## src/rtl/settle_timer.sv

```systemverilog
// Loadable down-counter timing the window a stimulus vector is held before sampling.
module settle_timer #(
    parameter int               CNT_W  = 3,
    parameter logic [CNT_W-1:0] RELOAD = '0
) (
    input  logic clk,
    input  logic rst_n,
    input  logic load,
    input  logic en,
    output logic expire
);

    logic [CNT_W-1:0] count_q;

    // NOTE: state registers use non-blocking (<=) so every flop samples pre-edge values.
    always_ff @(posedge clk or negedge rst_n) begin
        if (!rst_n) begin
            count_q <= '0;
        end else if (load) begin
            count_q <= RELOAD;
        end else if (en && count_q != '0) begin
            count_q <= count_q - CNT_W'(1);
        end
    end

    assign expire = en && (count_q == '0);

endmodule

```

## config.mk

```make
export PLATFORM = ihp-sg13g2
export DESIGN_NAME = settle_timer
export DESIGN_NICKNAME = d
export VERILOG_FILES = /design/src/rtl/settle_timer.sv
export SDC_FILE = /design/constraint.sdc
export NUM_CORES = 1
export LEC_CHECK = 0
export BUFFER_PORTS_ARGS = -buffer_cell sg13g2_buf_2
export CAP_MARGIN = 20
export CELL_PAD_IN_SITES_DETAIL_PLACEMENT = 1
export CELL_PAD_IN_SITES_GLOBAL_PLACEMENT = 1
export CORE_AREA = 24 24 87 90
export CTS_CLUSTER_SIZE = 6
export DETAILED_ROUTE_END_ITERATION = 16
export DIE_AREA = 0 0 111 114
export PLACE_DENSITY = 0.3
export SYNTH_ARGS = -nofsm -noshare
export SYNTH_HDL_FRONTEND = slang
export SYNTH_SLANG_ARGS = --single-unit
```

## constraint.sdc

```tcl
create_clock -name clk -period 0.8 [get_ports clk]
set_input_delay 0.12 -clock clk [delete_from_list [all_inputs] [get_ports clk]]
set_output_delay 0.12 -clock clk [all_outputs]
set_load 0.02 [all_outputs]
```

## ihp-sg13g2_excerpts/config.mk

```make
# Some lines of ihp-sg13g2/config.mk
# The design's config.mk overrides what is set with ?=.
export DONT_USE_CELLS += \
sg13g2_lgcp_1 \
sg13g2_sighold \
sg13g2_slgcp_1 \
sg13g2_dfrbp_2
export MIN_ROUTING_LAYER    ?= Metal2
export MAX_ROUTING_LAYER    ?= Metal5
```

## ihp-sg13g2_excerpts/tech.lef

```lef
# Some lines of ihp-sg13g2/lef/sg13g2_tech.lef
LAYER Metal2
  TYPE ROUTING ;
  DIRECTION VERTICAL ;
  PITCH 0.48 ;
  WIDTH 0.20 ;
END Metal2
LAYER Metal3
  TYPE ROUTING ;
  DIRECTION HORIZONTAL ;
  PITCH 0.42 ;
  WIDTH 0.20 ;
END Metal3
LAYER Metal4
  TYPE ROUTING ;
  DIRECTION VERTICAL ;
  PITCH 0.48 ;
  WIDTH 0.20 ;
END Metal4
LAYER Metal5
  TYPE ROUTING ;
  DIRECTION HORIZONTAL ;
  PITCH 0.42 ;
  WIDTH 0.20 ;
END Metal5
# Some lines of ihp-sg13g2/lef/sg13g2_stdcell.lef
SITE CoreSite
  CLASS CORE ;
  SIZE 0.48 BY 3.78 ;
END CoreSite
```

## ihp-sg13g2_excerpts/setRC.tcl

```tcl
# Some lines of ihp-sg13g2/setRC.tcl
# kohm/um and pF/um, for estimates until the routed wires are extracted.
set_layer_rc -layer Metal2 -resistance 2.53519E-03 -capacitance 1.69121E-04
set_layer_rc -layer Metal3 -resistance 1.54329E-03 -capacitance 1.82832E-04
set_layer_rc -layer Metal4 -resistance 6.31424E-04 -capacitance 1.66454E-04
set_layer_rc -layer Metal5 -resistance 6.84051E-04 -capacitance 8.57431E-05
set_wire_rc -signal -resistance 2.07259E-03 -capacitance 1.73072E-04
set_wire_rc -clock -resistance 2.48603E-03 -capacitance 1.44812E-04
```

## ihp-sg13g2_excerpts/cells.lib

```liberty
/* An excerpt, not the whole library; the values are those that the flow read. It holds, for a
   selection of cell families, the type with the most total area after synthesis of run 1. It also
   covers part of the worst setup path after synthesis of run 1. Delay tables are given for some
   arcs of that path. Other cells, attributes and tables are omitted. */
/* ihp-sg13g2/lib/sg13g2_stdcell_typ_1p20V_25C.lib */
library (sg13g2_stdcell_typ_1p20V_25C) {
  delay_model : table_lookup;
  capacitive_load_unit (1,pf);
  leakage_power_unit : "1pW";
  time_unit : "1ns";
  voltage_unit : "1V";
  nom_temperature : 25;
  nom_voltage : 1.2;
  operating_conditions (sg13g2_stdcell_typ_1p20V_25C) {
    process : 1;
    temperature : 25;
    voltage : 1.2;
  }
  lu_table_template (TIMING_DELAY_7x7ds1) {
    variable_1 : input_net_transition;
    variable_2 : total_output_net_capacitance;
  }
  cell (sg13g2_a21oi_1) {
    area : 9.072;
    cell_leakage_power : 114.477;
    pin (Y) {
      direction : "output";
      function : "!((A1*A2)+B1)";
    }
    pin (A1) {
      direction : "input";
      capacitance : 0.00301392;
    }
    pin (A2) {
      direction : "input";
      capacitance : 0.00304949;
    }
    pin (B1) {
      direction : "input";
      capacitance : 0.00287829;
    }
  }
  cell (sg13g2_dfrbpq_1) {
    area : 48.9888;
    cell_leakage_power : 510.516;
    pin (Q) {
      direction : "output";
      function : "IQ";
      timing () {
        related_pin : "CLK";
        timing_sense : non_unate;
        timing_type : rising_edge;
        cell_fall (TIMING_DELAY_7x7ds1) {
          index_1 ("0.0186, 0.0966, 0.174, 0.3294, 0.6408, 1.263, 2.5074");
          index_2 ("0.001, 0.0234, 0.039, 0.0648, 0.108, 0.18, 0.3");
          values ( \
            "0.154285, 0.209118, 0.243731, 0.300859, 0.396453, 0.555453, 0.820278", \
            "0.191894, 0.246853, 0.281603, 0.338701, 0.434144, 0.593605, 0.857955", \
            "0.217177, 0.272107, 0.306819, 0.363899, 0.459339, 0.618299, 0.883161", \
            "0.253708, 0.308658, 0.343414, 0.400468, 0.495945, 0.654813, 0.919667", \
            "0.304544, 0.359502, 0.394272, 0.451322, 0.546755, 0.705678, 0.97054", \
            "0.373717, 0.428682, 0.463415, 0.520528, 0.615938, 0.774976, 1.03977", \
            "0.460282, 0.51517, 0.549932, 0.607023, 0.702482, 0.861511, 1.12629" \
          );
        }
      }
    }
    pin (CLK) {
      direction : "input";
      capacitance : 0.00276968;
    }
    pin (D) {
      direction : "input";
      capacitance : 0.00141962;
    }
    pin (RESET_B) {
      direction : "input";
      capacitance : 0.00508666;
    }
    ff (IQ,IQN) {
      clear : "RESET_B'";
      clocked_on : "CLK";
      next_state : "D";
    }
  }
  cell (sg13g2_nand2b_1) {
    area : 9.072;
    cell_leakage_power : 128.618;
    pin (Y) {
      direction : "output";
      function : "!(!A_N*B)";
      timing () {
        related_pin : "A_N";
        timing_sense : positive_unate;
        timing_type : combinational;
        cell_fall (TIMING_DELAY_7x7ds1) {
          index_1 ("0.0186, 0.0966, 0.174, 0.3294, 0.6408, 1.263, 2.5074");
          index_2 ("0.001, 0.0234, 0.039, 0.0648, 0.108, 0.18, 0.3");
          values ( \
            "0.0626503, 0.158686, 0.222765, 0.32854, 0.505194, 0.799829, 1.29049", \
            "0.0948581, 0.191487, 0.25572, 0.361616, 0.538731, 0.83314, 1.32399", \
            "0.11484, 0.211766, 0.276001, 0.381948, 0.558875, 0.853438, 1.34449", \
            "0.142651, 0.240671, 0.305152, 0.411212, 0.588038, 0.882696, 1.37386", \
            "0.179495, 0.280579, 0.34457, 0.450354, 0.627321, 0.922105, 1.41301", \
            "0.224471, 0.333789, 0.397423, 0.502937, 0.67897, 0.973889, 1.46451", \
            "0.27708, 0.403655, 0.467955, 0.573956, 0.750569, 1.04411, 1.53455" \
          );
        }
      }
    }
    pin (A_N) {
      direction : "input";
      capacitance : 0.00224218;
    }
    pin (B) {
      direction : "input";
      capacitance : 0.00302537;
    }
  }
  cell (sg13g2_nor3_1) {
    area : 9.072;
    cell_leakage_power : 95.0841;
    pin (Y) {
      direction : "output";
      function : "!(A+B+C)";
    }
    pin (A) {
      direction : "input";
      capacitance : 0.00301098;
    }
    pin (B) {
      direction : "input";
      capacitance : 0.00302226;
    }
    pin (C) {
      direction : "input";
      capacitance : 0.00289876;
    }
  }
  cell (sg13g2_o21ai_1) {
    area : 9.072;
    cell_leakage_power : 126.64;
    pin (Y) {
      direction : "output";
      function : "!((A1+A2)*B1)";
    }
    pin (A1) {
      direction : "input";
      capacitance : 0.00337155;
    }
    pin (A2) {
      direction : "input";
      capacitance : 0.0033406;
    }
    pin (B1) {
      direction : "input";
      capacitance : 0.00320963;
    }
  }
}
```

# The excerpt's cells in the synthesized netlist of run 1
# synth_cell_usage
cell	n	area_um2
dfrbpq_1	3	147.0
a21oi_1	2	18.1
nand2b_1	2	18.1
nor3_1	2	18.1
o21ai_1	1	9.1
types not in the excerpt (5)	5	45.4
total	15	255.8

# Worst setup path after synthesis of run 1, arc by arc
# OpenSTA, ideal clock, no wires.
# synth_path_start
path_kind	register to output
launch_clock_arrival_ns	0.0000
# synth_path_arcs
cell	pins	edges	input_transition_ns	load_pF	cell_delay_ns	out_arrival_ns
dfrbpq_1	CLK->Q	rise->fall	0.0000	0.0106	0.1689	0.1689
nand2b_1	A_N->Y	fall->fall	0.0421	0.0085	0.1047	0.2736
nor3_1	C->Y	fall->rise	0.0637	0.0200	0.2420	0.5156
# synth_capture
arrival_time_ns	0.5156
t_required_ns	0.6800
path_slack_ns	0.1644

==> impl_metrics.yaml, run 1 <==
floorplanning:
  coreArea_sq_um: 3800
  row_count: 16
  initial_core_util_pct: 6.73
  taps: 0
  die_area_sq_um: 12700
  io_pins: 5
  die_h_microns: 114
  die_width_microns: 111
power:
  cellPowerDensity_nw_per_um2: 1020
  leakagePower_uw: 0.212
  peakVddDrop_mv: 3.47
timing:
  min_period_ns: 0.752
  maxSlewHeadroom_pct: 95.9
  drv_fanout: 0
  fmax_mhz: 1330
  tns_ns: 0
  setup_viol: 0
  finalHoldViolations: 0
  rsz0062_at_grt: "yes"
  final.period_utilization_pct: 94.0
  worstMarginPinSlew_ns: 0.103
  finalMaxSlewViolations: 0
  finClkSkew_ns: 0.000952
layout:
  final_cell_mix: "buf_2 (7), a21oi_1 (2), inv_1 (2), dfrbpq_1 (2)"
  layout.nets: 28
  regArea_sq_um: 149
  top_regs: "count_q (3)"
  instances_no_fill: 23
  syn_to_final_growth_pct: 32.6
  largest_reg_flops: 3
  nFillCells: 311
  antenna_cells: 0
  final_common_cell: "buf_2"
  drive_gt1_share_pct: 47.8
  multi_input_area_sq_um: 116
  top_register: "count_q"
clock_network:
  cts_tree: "done"
  cts_setup_buffers: 0
  cts_root_buffer: "buf_2"
  cts.clk_slew.worst_paths_ns: 0.03
  cts_buffers: 3
  cts_sinks: 3
  clock_latency_ns: 0.13
  clock_path_buffers: 2
  htreeDepth: 1
placed_design:
  port_buffers: 4
  place.gp.congestion: 0.478
  placed_cells: 19
critical_path:
  endpoint_kind: "output port"
  critPathKind: "register to output port"
  critical_path_arrival_ns: 0.63
  cp-start-kind: "register"
  cp_max_fo: 3
  cp.required_ns: 0.68
run_status:
  outcome: "completed"
routing:
  drt_pass1_iterations: 2
  drcViolationCount: 0
  wl_per_cell_microns: 27.7
  drt_first_iter_violations: 24
  num_vias: 130
  ant_nets: 0
  routed_wl_microns: 636
  routed_via_density: 5.65
logic_synthesis:
  synth_top_area_cell: "dfrbpq_1"
  synthesis.yosys.warnings: 1
  syn_area_per_cell_sq_um: 17.1
  synth_seq_cells: 3
  synth_cells: 15
  syn_nets: 19
  synth.top_cells.by_area: "dfrbpq_1 (57%), a21oi_1 (7.1%), nand2b_1 (7.1%), nor3_1 (7.1%), nand3b_1 (5.0%)"
  synth_seq_area_share_pct: 57.4
  synth_cell_types: 10
  synth_top_cell_area_share_pct: 57.4
  synth_area_sq_um: 256
min_path:
  worst_hold_path_type: "input pin to register"
grt:
  grt_pass1_vias: 149
  grt_pass1_wl_microns: 936
  antenna_found_initial: 0
  grt_max_degree: 6
  track_usage_pct: 0.896
  grt_overflow: 0
job:
  cap_violations: 0
==> cell families (layout without fill, tap and decap cells) <==
logic type / count (synthesis) / count (layout) / share of synthesized area (%)
simple gates: 8 / 8 / 29.8
compound gates: 3 / 3 / 10.6
flops: 3 / 3 / 57.4
buf+inv: 1 / 9 / 2.13
==> per-stage QoR <==
stage | power (uW) | hold slack, ns | worst slack, ns | instance area, sq um | utilization, %
6_report | 346 | 0.121 | 0.0478 | 339 | 8.92
2_1_floorplan | 212 | 0.173 | 0.164 | 256 | -
3_3_place_gp | 221 | 0.265 | 0.153 | 292 | 7.68
4_1_cts | 350 | 0.121 | 0.00312 | 332 | 8.73
3_5_place_dp | 222 | 0.266 | 0.138 | 292 | 7.68
5_1_grt | 367 | 0.127 | -0.0154 | 339 | 8.92
==> synth_stat cells <==
cell / number
a21oi_1: 2
dfrbpq_1: 3
inv_1: 1
nand2_1: 1
nand2b_1: 2
nand3b_1: 1
nor2_1: 1
nor2b_2: 1
nor3_1: 2
o21ai_1: 1
==> worst paths after layout <==
| path | slack, ns | cells after the start | from | end |
|---|---|---|---|---|
| worst min-delay path | 0.12 | 2 | load | count_q[1] |
| worst max register to register | 0.23 | 3 | count_q[0] | count_q[2] |
| worst min register to register | 0.33 | 2 | count_q[2] | count_q[2] |
| max in group asynchronous | 0.61 | 1 | rst_n | count_q[0] |
| worst max-delay path | 0.05 | 3 | count_q[0] | expire |
| min in group asynchronous | 0.17 | 1 | rst_n | count_q[1] |
==> where the power goes <==
part	total, uW	internal, uW	switching, uW
clock	124	76.8	47.5
combinational	18.0	8.73	9.23
sequential	203	203	0
==> per-layer routing <==
metal	GRT usage (%)	up-vias	wire length (microns)
Metal5	0	-	0
Metal3	1.82	0	388
Metal2	1.74	62	247
Metal1	-	68	-
Metal4	0	0	0
==> what timing repair did <==
item / 4_1_cts / 5_1_grt
cloned: 0 / 0
hold buffers: 0 / 0
setup endpoints to repair: 1 / 1
resized for setup: 1 / 2
==> worst max-delay path: stages (launching register included) <==
cell and delay [ns]:
dfrbpq_2 0.19, nand2b_2 0.12, nor3_2 0.07, buf_2 0.11
==> area by class of cell <==
| type | count | share of cell area [%] |
|---|---|---|
| sequential | 3 | 43.9 |
| multi-input combinational | 11 | 34.2 |
| timing repair buffer | 4 | 10.7 |
| clock buffer | 3 | 8.02 |
| clock inverter | 1 | 1.60 |
| inverter | 1 | 1.60 |
(Power assumes the default switching activity.)
==> run 2, diff against run 1 <==
--- a/config.mk
+++ b/config.mk
@@ -8,7 +8,7 @@
 export BUFFER_PORTS_ARGS = -buffer_cell sg13g2_buf_2
 export CAP_MARGIN = 20
 export CELL_PAD_IN_SITES_DETAIL_PLACEMENT = 1
-export CELL_PAD_IN_SITES_GLOBAL_PLACEMENT = 1
+export CELL_PAD_IN_SITES_GLOBAL_PLACEMENT = 2
 export CORE_AREA = 24 24 87 90
 export CTS_CLUSTER_SIZE = 6
 export DETAILED_ROUTE_END_ITERATION = 16
==> constraint.sdc (replaced) <==
create_clock -name clk -period 0.9 [get_ports clk]
set_input_delay 0.135 -clock clk [delete_from_list [all_inputs] [get_ports clk]]
set_output_delay 0.135 -clock clk [all_outputs]
set_load 0.02 [all_outputs]
==> impl_metrics.yaml, run 2 (same netlist as run 1, synthesis figures left out) <==
routing:
  drt_pass1_iterations: 2
  wl_per_cell_microns: 25.7
  ant_nets: 0
  routed_via_density: 5.26
  wl_metal4_microns: 0
  drcViolationCount: 0
  routed_wl_microns: 591
  wirelength_metal2_microns: 387
  wl_metal3_microns: 203
  drt_first_iter_violations: 2
  num_vias: 121
clock_network:
  cts_setup_buffers: 0
  holdBufCountCts: 0
  htreeDepth: 1
  cts_sinks: 3
  cts_buffers: 3
  clock_path_buffers: 2
  clock_latency_ns: 0.14
  cts_root_buffer: "buf_2"
  cts_resized: 0
  cts.clk_slew.worst_paths_ns: 0.03
  cts_tree: "done"
placed_design:
  post-dp-hpwl_microns: 499
  port_buffers: 4
  place.gp.congestion: 0.457
  detailed_place.area_sq_um: 292
critical_path:
  cp.required_ns: 0.76
  path_cells: "nand2b_1 -> nor3_1 -> buf_2"
  cp-start-kind: "register"
  crit_family: "simple AND/OR/NAND/NOR gates"
  critPathKind: "register to output port"
  endpoint_kind: "output port"
  critical-path-max-stage-delay_ns: 0.19
  crit_slowest_cell: "dfrbpq_1"
  critical_path_arrival_ns: 0.67
  path_buf_inv: 1
  cp_max_fo: 3
layout:
  largest_reg_flops: 3
  top_register: "count_q"
  fin_area_sq_um: 325
  syn_to_final_growth_pct: 27.0
  layout.nets: 28
  final_cell_mix: "buf_2 (7), dfrbpq_1 (3)"
  drive_gt1_share_pct: 34.8
  top_regs: "count_q (3)"
  final_common_cell: "buf_2"
  antenna_cells: 0
timing:
  drv_fanout: 0
  final.period_utilization_pct: 89.6
  fmax_mhz: 1240
  finalHoldViolations: 0
  tns_ns: 0
  finalMaxSlewViolations: 0
  finClkSkew_ns: 0.00258
  setup_viol: 0
  maxSlewHeadroom_pct: 95.5
  worstMarginPinSlew_ns: 0.113
  rsz0062_at_grt: "no"
  min_period_ns: 0.806
floorplanning:
  taps: 0
  coreArea_sq_um: 3800
  die_area_sq_um: 12700
  die_h_microns: 114
  row_count: 16
  io_pins: 5
  die_width_microns: 111
  initial_core_util_pct: 6.73
power:
  leakagePower_uw: 0.214
  cellPowerDensity_nw_per_um2: 953
  peakVddDrop_mv: 1.34
min_path:
  worst_hold_path_type: "input pin to register"
run_status:
  outcome: "completed"
grt:
  use_metal3_pct: 1.22
  grt_max_degree: 6
  grt_overflow: 0
  grt_pass1_vias: 144
  metal4_usage_pct: 0
  antenna_found_initial: 0
  track_usage_pct: 0.797
  grt_pass1_wl_microns: 907
  grt.busiest_layer: "Metal2"
  metal2_usage_pct: 2.08
job:
  cap_violations: 0
run 2: changes by cell type in the layout (fill, tap and decap cells not counted):
cell / delta
dfrbpq_2: -1
nand2b_2: -1
dfrbpq_1: +1
nand2b_1: +1
nor3_1: +1
nor3_2: -1
run 2: final cells by class:
type | count | area [sq um]
Clock buffer | 3 | 27.2
Clock inverter | 1 | 5.44
Fill cell | 310 | 3480
Inverter | 1 | 5.44
Multi-Input combinational cell | 11 | 103
Sequential cell | 3 | 147
Timing Repair Buffer | 4 | 36.3
run 2: through the flow:
stage / utilization [%] / setup WS [ns] / hold slack, ns / power [uW] / cells
3_3_place_gp: 7.68 / 0.223 / 0.279 / 198 / 19
4_1_cts: 8.54 / 0.0661 / 0.133 / 314 / 23
6_report: 8.54 / 0.0939 / 0.130 / 309 / 23
5_1_grt: 8.54 / 0.0260 / 0.137 / 326 / 23
2_1_floorplan: - / 0.249 / 0.188 / 188 / 15
3_5_place_dp: 7.68 / 0.223 / 0.281 / 198 / 19
run 2: final timing paths:
kind,startpoint,to,slack [ns],cells past startpoint
worst max-delay path,count_q[0],expire,0.09,3
worst min-delay path,load,count_q[1],0.13,2
worst max register to register,count_q[0],count_q[2],0.31,3
worst min register to register,count_q[2],count_q[2],0.32,2
max in group asynchronous,rst_n,count_q[0],0.70,1
min in group asynchronous,rst_n,count_q[2],0.18,1
run 2: power breakdown:
part	switching [uW]	total [uW]	internal [uW]
clock	45.6	114	68.3
combinational	7.64	15.1	7.44
sequential	0	180	180
run 2: layer usage:
layer,share of wire (%),vias up
Metal5,0,-
Metal4,0,0
Metal3,34,0
Metal2,65,53
Metal1,-,68
==> run 3, diff against run 2 <==
--- a/config.mk
+++ b/config.mk
@@ -13,7 +13,7 @@
 export CTS_CLUSTER_SIZE = 6
 export DETAILED_ROUTE_END_ITERATION = 16
 export DIE_AREA = 0 0 111 114
-export PLACE_DENSITY = 0.3
+export PLACE_DENSITY_LB_ADDON = 0.1
 export SYNTH_ARGS = -nofsm -noshare
 export SYNTH_HDL_FRONTEND = slang
 export SYNTH_SLANG_ARGS = --single-unit
==> impl_metrics.yaml, run 3 (same netlist as run 1, synthesis figures left out) <==
timing:
  finClkSkew_ns: 0.000214
  worstMarginPinSlew_ns: 0.105
  holdWs_ns: 0.137
  drv_fanout: 0
  min_period_ns: 0.798
  tns_ns: 0
  finalHoldViolations: 0
  finalMaxSlewViolations: 0
  setup_viol: 0
  maxSlewHeadroom_pct: 95.8
  fmax_mhz: 1250
  rsz0062_at_grt: "no"
  final.period_utilization_pct: 88.6
floorplanning:
  die_area_sq_um: 12700
  taps: 0
  row_count: 16
  coreArea_sq_um: 3800
  die_h_microns: 114
  io_pins: 5
  die_width_microns: 111
  initial_core_util_pct: 6.73
grt:
  grt_pass1_vias: 122
  grt_max_degree: 6
  grt.busiest_layer: "Metal2"
  antenna_found_initial: 0
  grt_pass1_wl_microns: 835
  metal2_usage_pct: 1.77
  grt_overflow: 0
  metal4_usage_pct: 0
  track_usage_pct: 0.813
  use_metal3_pct: 1.51
power:
  seq_power_share_pct: 59.0
  p_int_uw: 256
  comb_power_share_pct: 5.2
  leakagePower_uw: 0.213
  switching_share_pct: 16.1
  clkPwrFrac_pct: 35.8
  switching_power_uw: 49.2
  peakVddDrop_mv: 1.37
  cellPowerDensity_nw_per_um2: 921
critical_path:
  critical-path-max-stage-delay_ns: 0.19
  critical_path_arrival_ns: 0.66
  critPathKind: "register to output port"
  path_buf_inv: 1
  cp-start-kind: "register"
  cp.required_ns: 0.76
  crit_slowest_cell: "dfrbpq_1"
  cp_max_fo: 3
  endpoint_kind: "output port"
  crit_family: "simple AND/OR/NAND/NOR gates"
  path_cells: "nand2b_1 -> nor3_2 -> buf_2"
placed_design:
  port_buffers: 4
  detailed_place.area_sq_um: 292
  place.gp.congestion: 0.474
  placed_cells: 19
  post-dp-hpwl_microns: 480
clock_network:
  clock_latency_ns: 0.13
  cts_tree: "done"
  htreeDepth: 1
  cts.clk_slew.worst_paths_ns: 0.03
  cts_sinks: 3
  cts_root_buffer: "buf_2"
  cts_buffers: 3
  clock_path_buffers: 2
  cts_setup_buffers: 0
routing:
  wirelength_metal2_microns: 306
  wl_per_cell_microns: 25.6
  num_vias: 111
  routed_via_density: 4.83
  wl_metal4_microns: 0
  drt_first_iter_violations: 11
  wl_metal3_microns: 282
  drcViolationCount: 0
  ant_nets: 0
  routed_wl_microns: 589
  drt_pass1_iterations: 2
run_status:
  outcome: "completed"
layout:
  final_common_cell: "buf_2"
  nFillCells: 310
  instances_no_fill: 23
  fin_area_sq_um: 332
  largest_reg_flops: 3
  final_cell_mix: "buf_2 (7), dfrbpq_1 (3), nand2b_1 (2), a21oi_1 (2), inv_1 (2)"
  drive_gt1_share_pct: 39.1
  syn_to_final_growth_pct: 29.8
  antenna_cells: 0
  top_regs: "count_q (3)"
  top_register: "count_q"
  layout.nets: 28
  final_util_pct: 8.73
min_path:
  worst_hold_path_type: "input pin to register"
job:
  cap_violations: 0
[run 3: cell count changes in the layout (fill, tap and decap cells not counted)]
cell and delta:
nor3_1 -1, nor3_2 +1
[run 3: what timing repair did]
item | CTS | global route
hold buffers | 0 | 0
endpoints found under the setup margin | 0 | 1
gates resized for setup | 0 | 1
endpoints found under the hold margin | 0 | 0
[run 3: final timing paths]
kind / end / startpoint / slack, ns / cells after the start
min: count_q[0] / load / 0.14 / 2
max in group asynchronous: count_q[0] / rst_n / 0.70 / 1
max: expire / count_q[0] / 0.10 / 3
max reg2reg: count_q[1] / count_q[0] / 0.30 / 3
min reg2reg: count_q[2] / count_q[2] / 0.31 / 2
min in group asynchronous: count_q[1] / rst_n / 0.18 / 1
[run 3: area by class of cell]
| cell class | count | area, sq um | area share (%) |
|---|---|---|---|
| multi-input cells | 11 | 111 | 33.3 |
| flip-flops and latches | 3 | 147 | 44.3 |
| clock inverters | 1 | 5.44 | 1.64 |
| inverters | 1 | 5.44 | 1.64 |
| repair buffers | 4 | 36.3 | 10.9 |
| clock buffers | 3 | 27.2 | 8.20 |
[run 3: stage by stage]
stage | total power, uW | worst slack (ns)
final | 306 | 0.102
after global routing | 322 | 0.0439
after CTS | 309 | 0.0714
after detailed placement | 198 | 0.227
after global placement | 198 | 0.215
after floorplan | 188 | 0.249
[run 3: per-layer routing]
metal | vias up | share of wire, %
Metal5 | - | 0
Metal4 | 0 | 0
Metal3 | 0 | 48
Metal2 | 43 | 52
Metal1 | 68 | -
[run 3: power by group through the flow]
stage | clock (uW) | combinational [uW] | sequential [uW]
2_1_floorplan | 0 | 6.18 | 182
3_3_place_gp | 0 | 16.2 | 182
3_5_place_dp | 0 | 15.8 | 182
4_1_cts | 113 | 15.9 | 180
5_1_grt | 124 | 17.6 | 180
6_report | 109 | 15.9 | 180
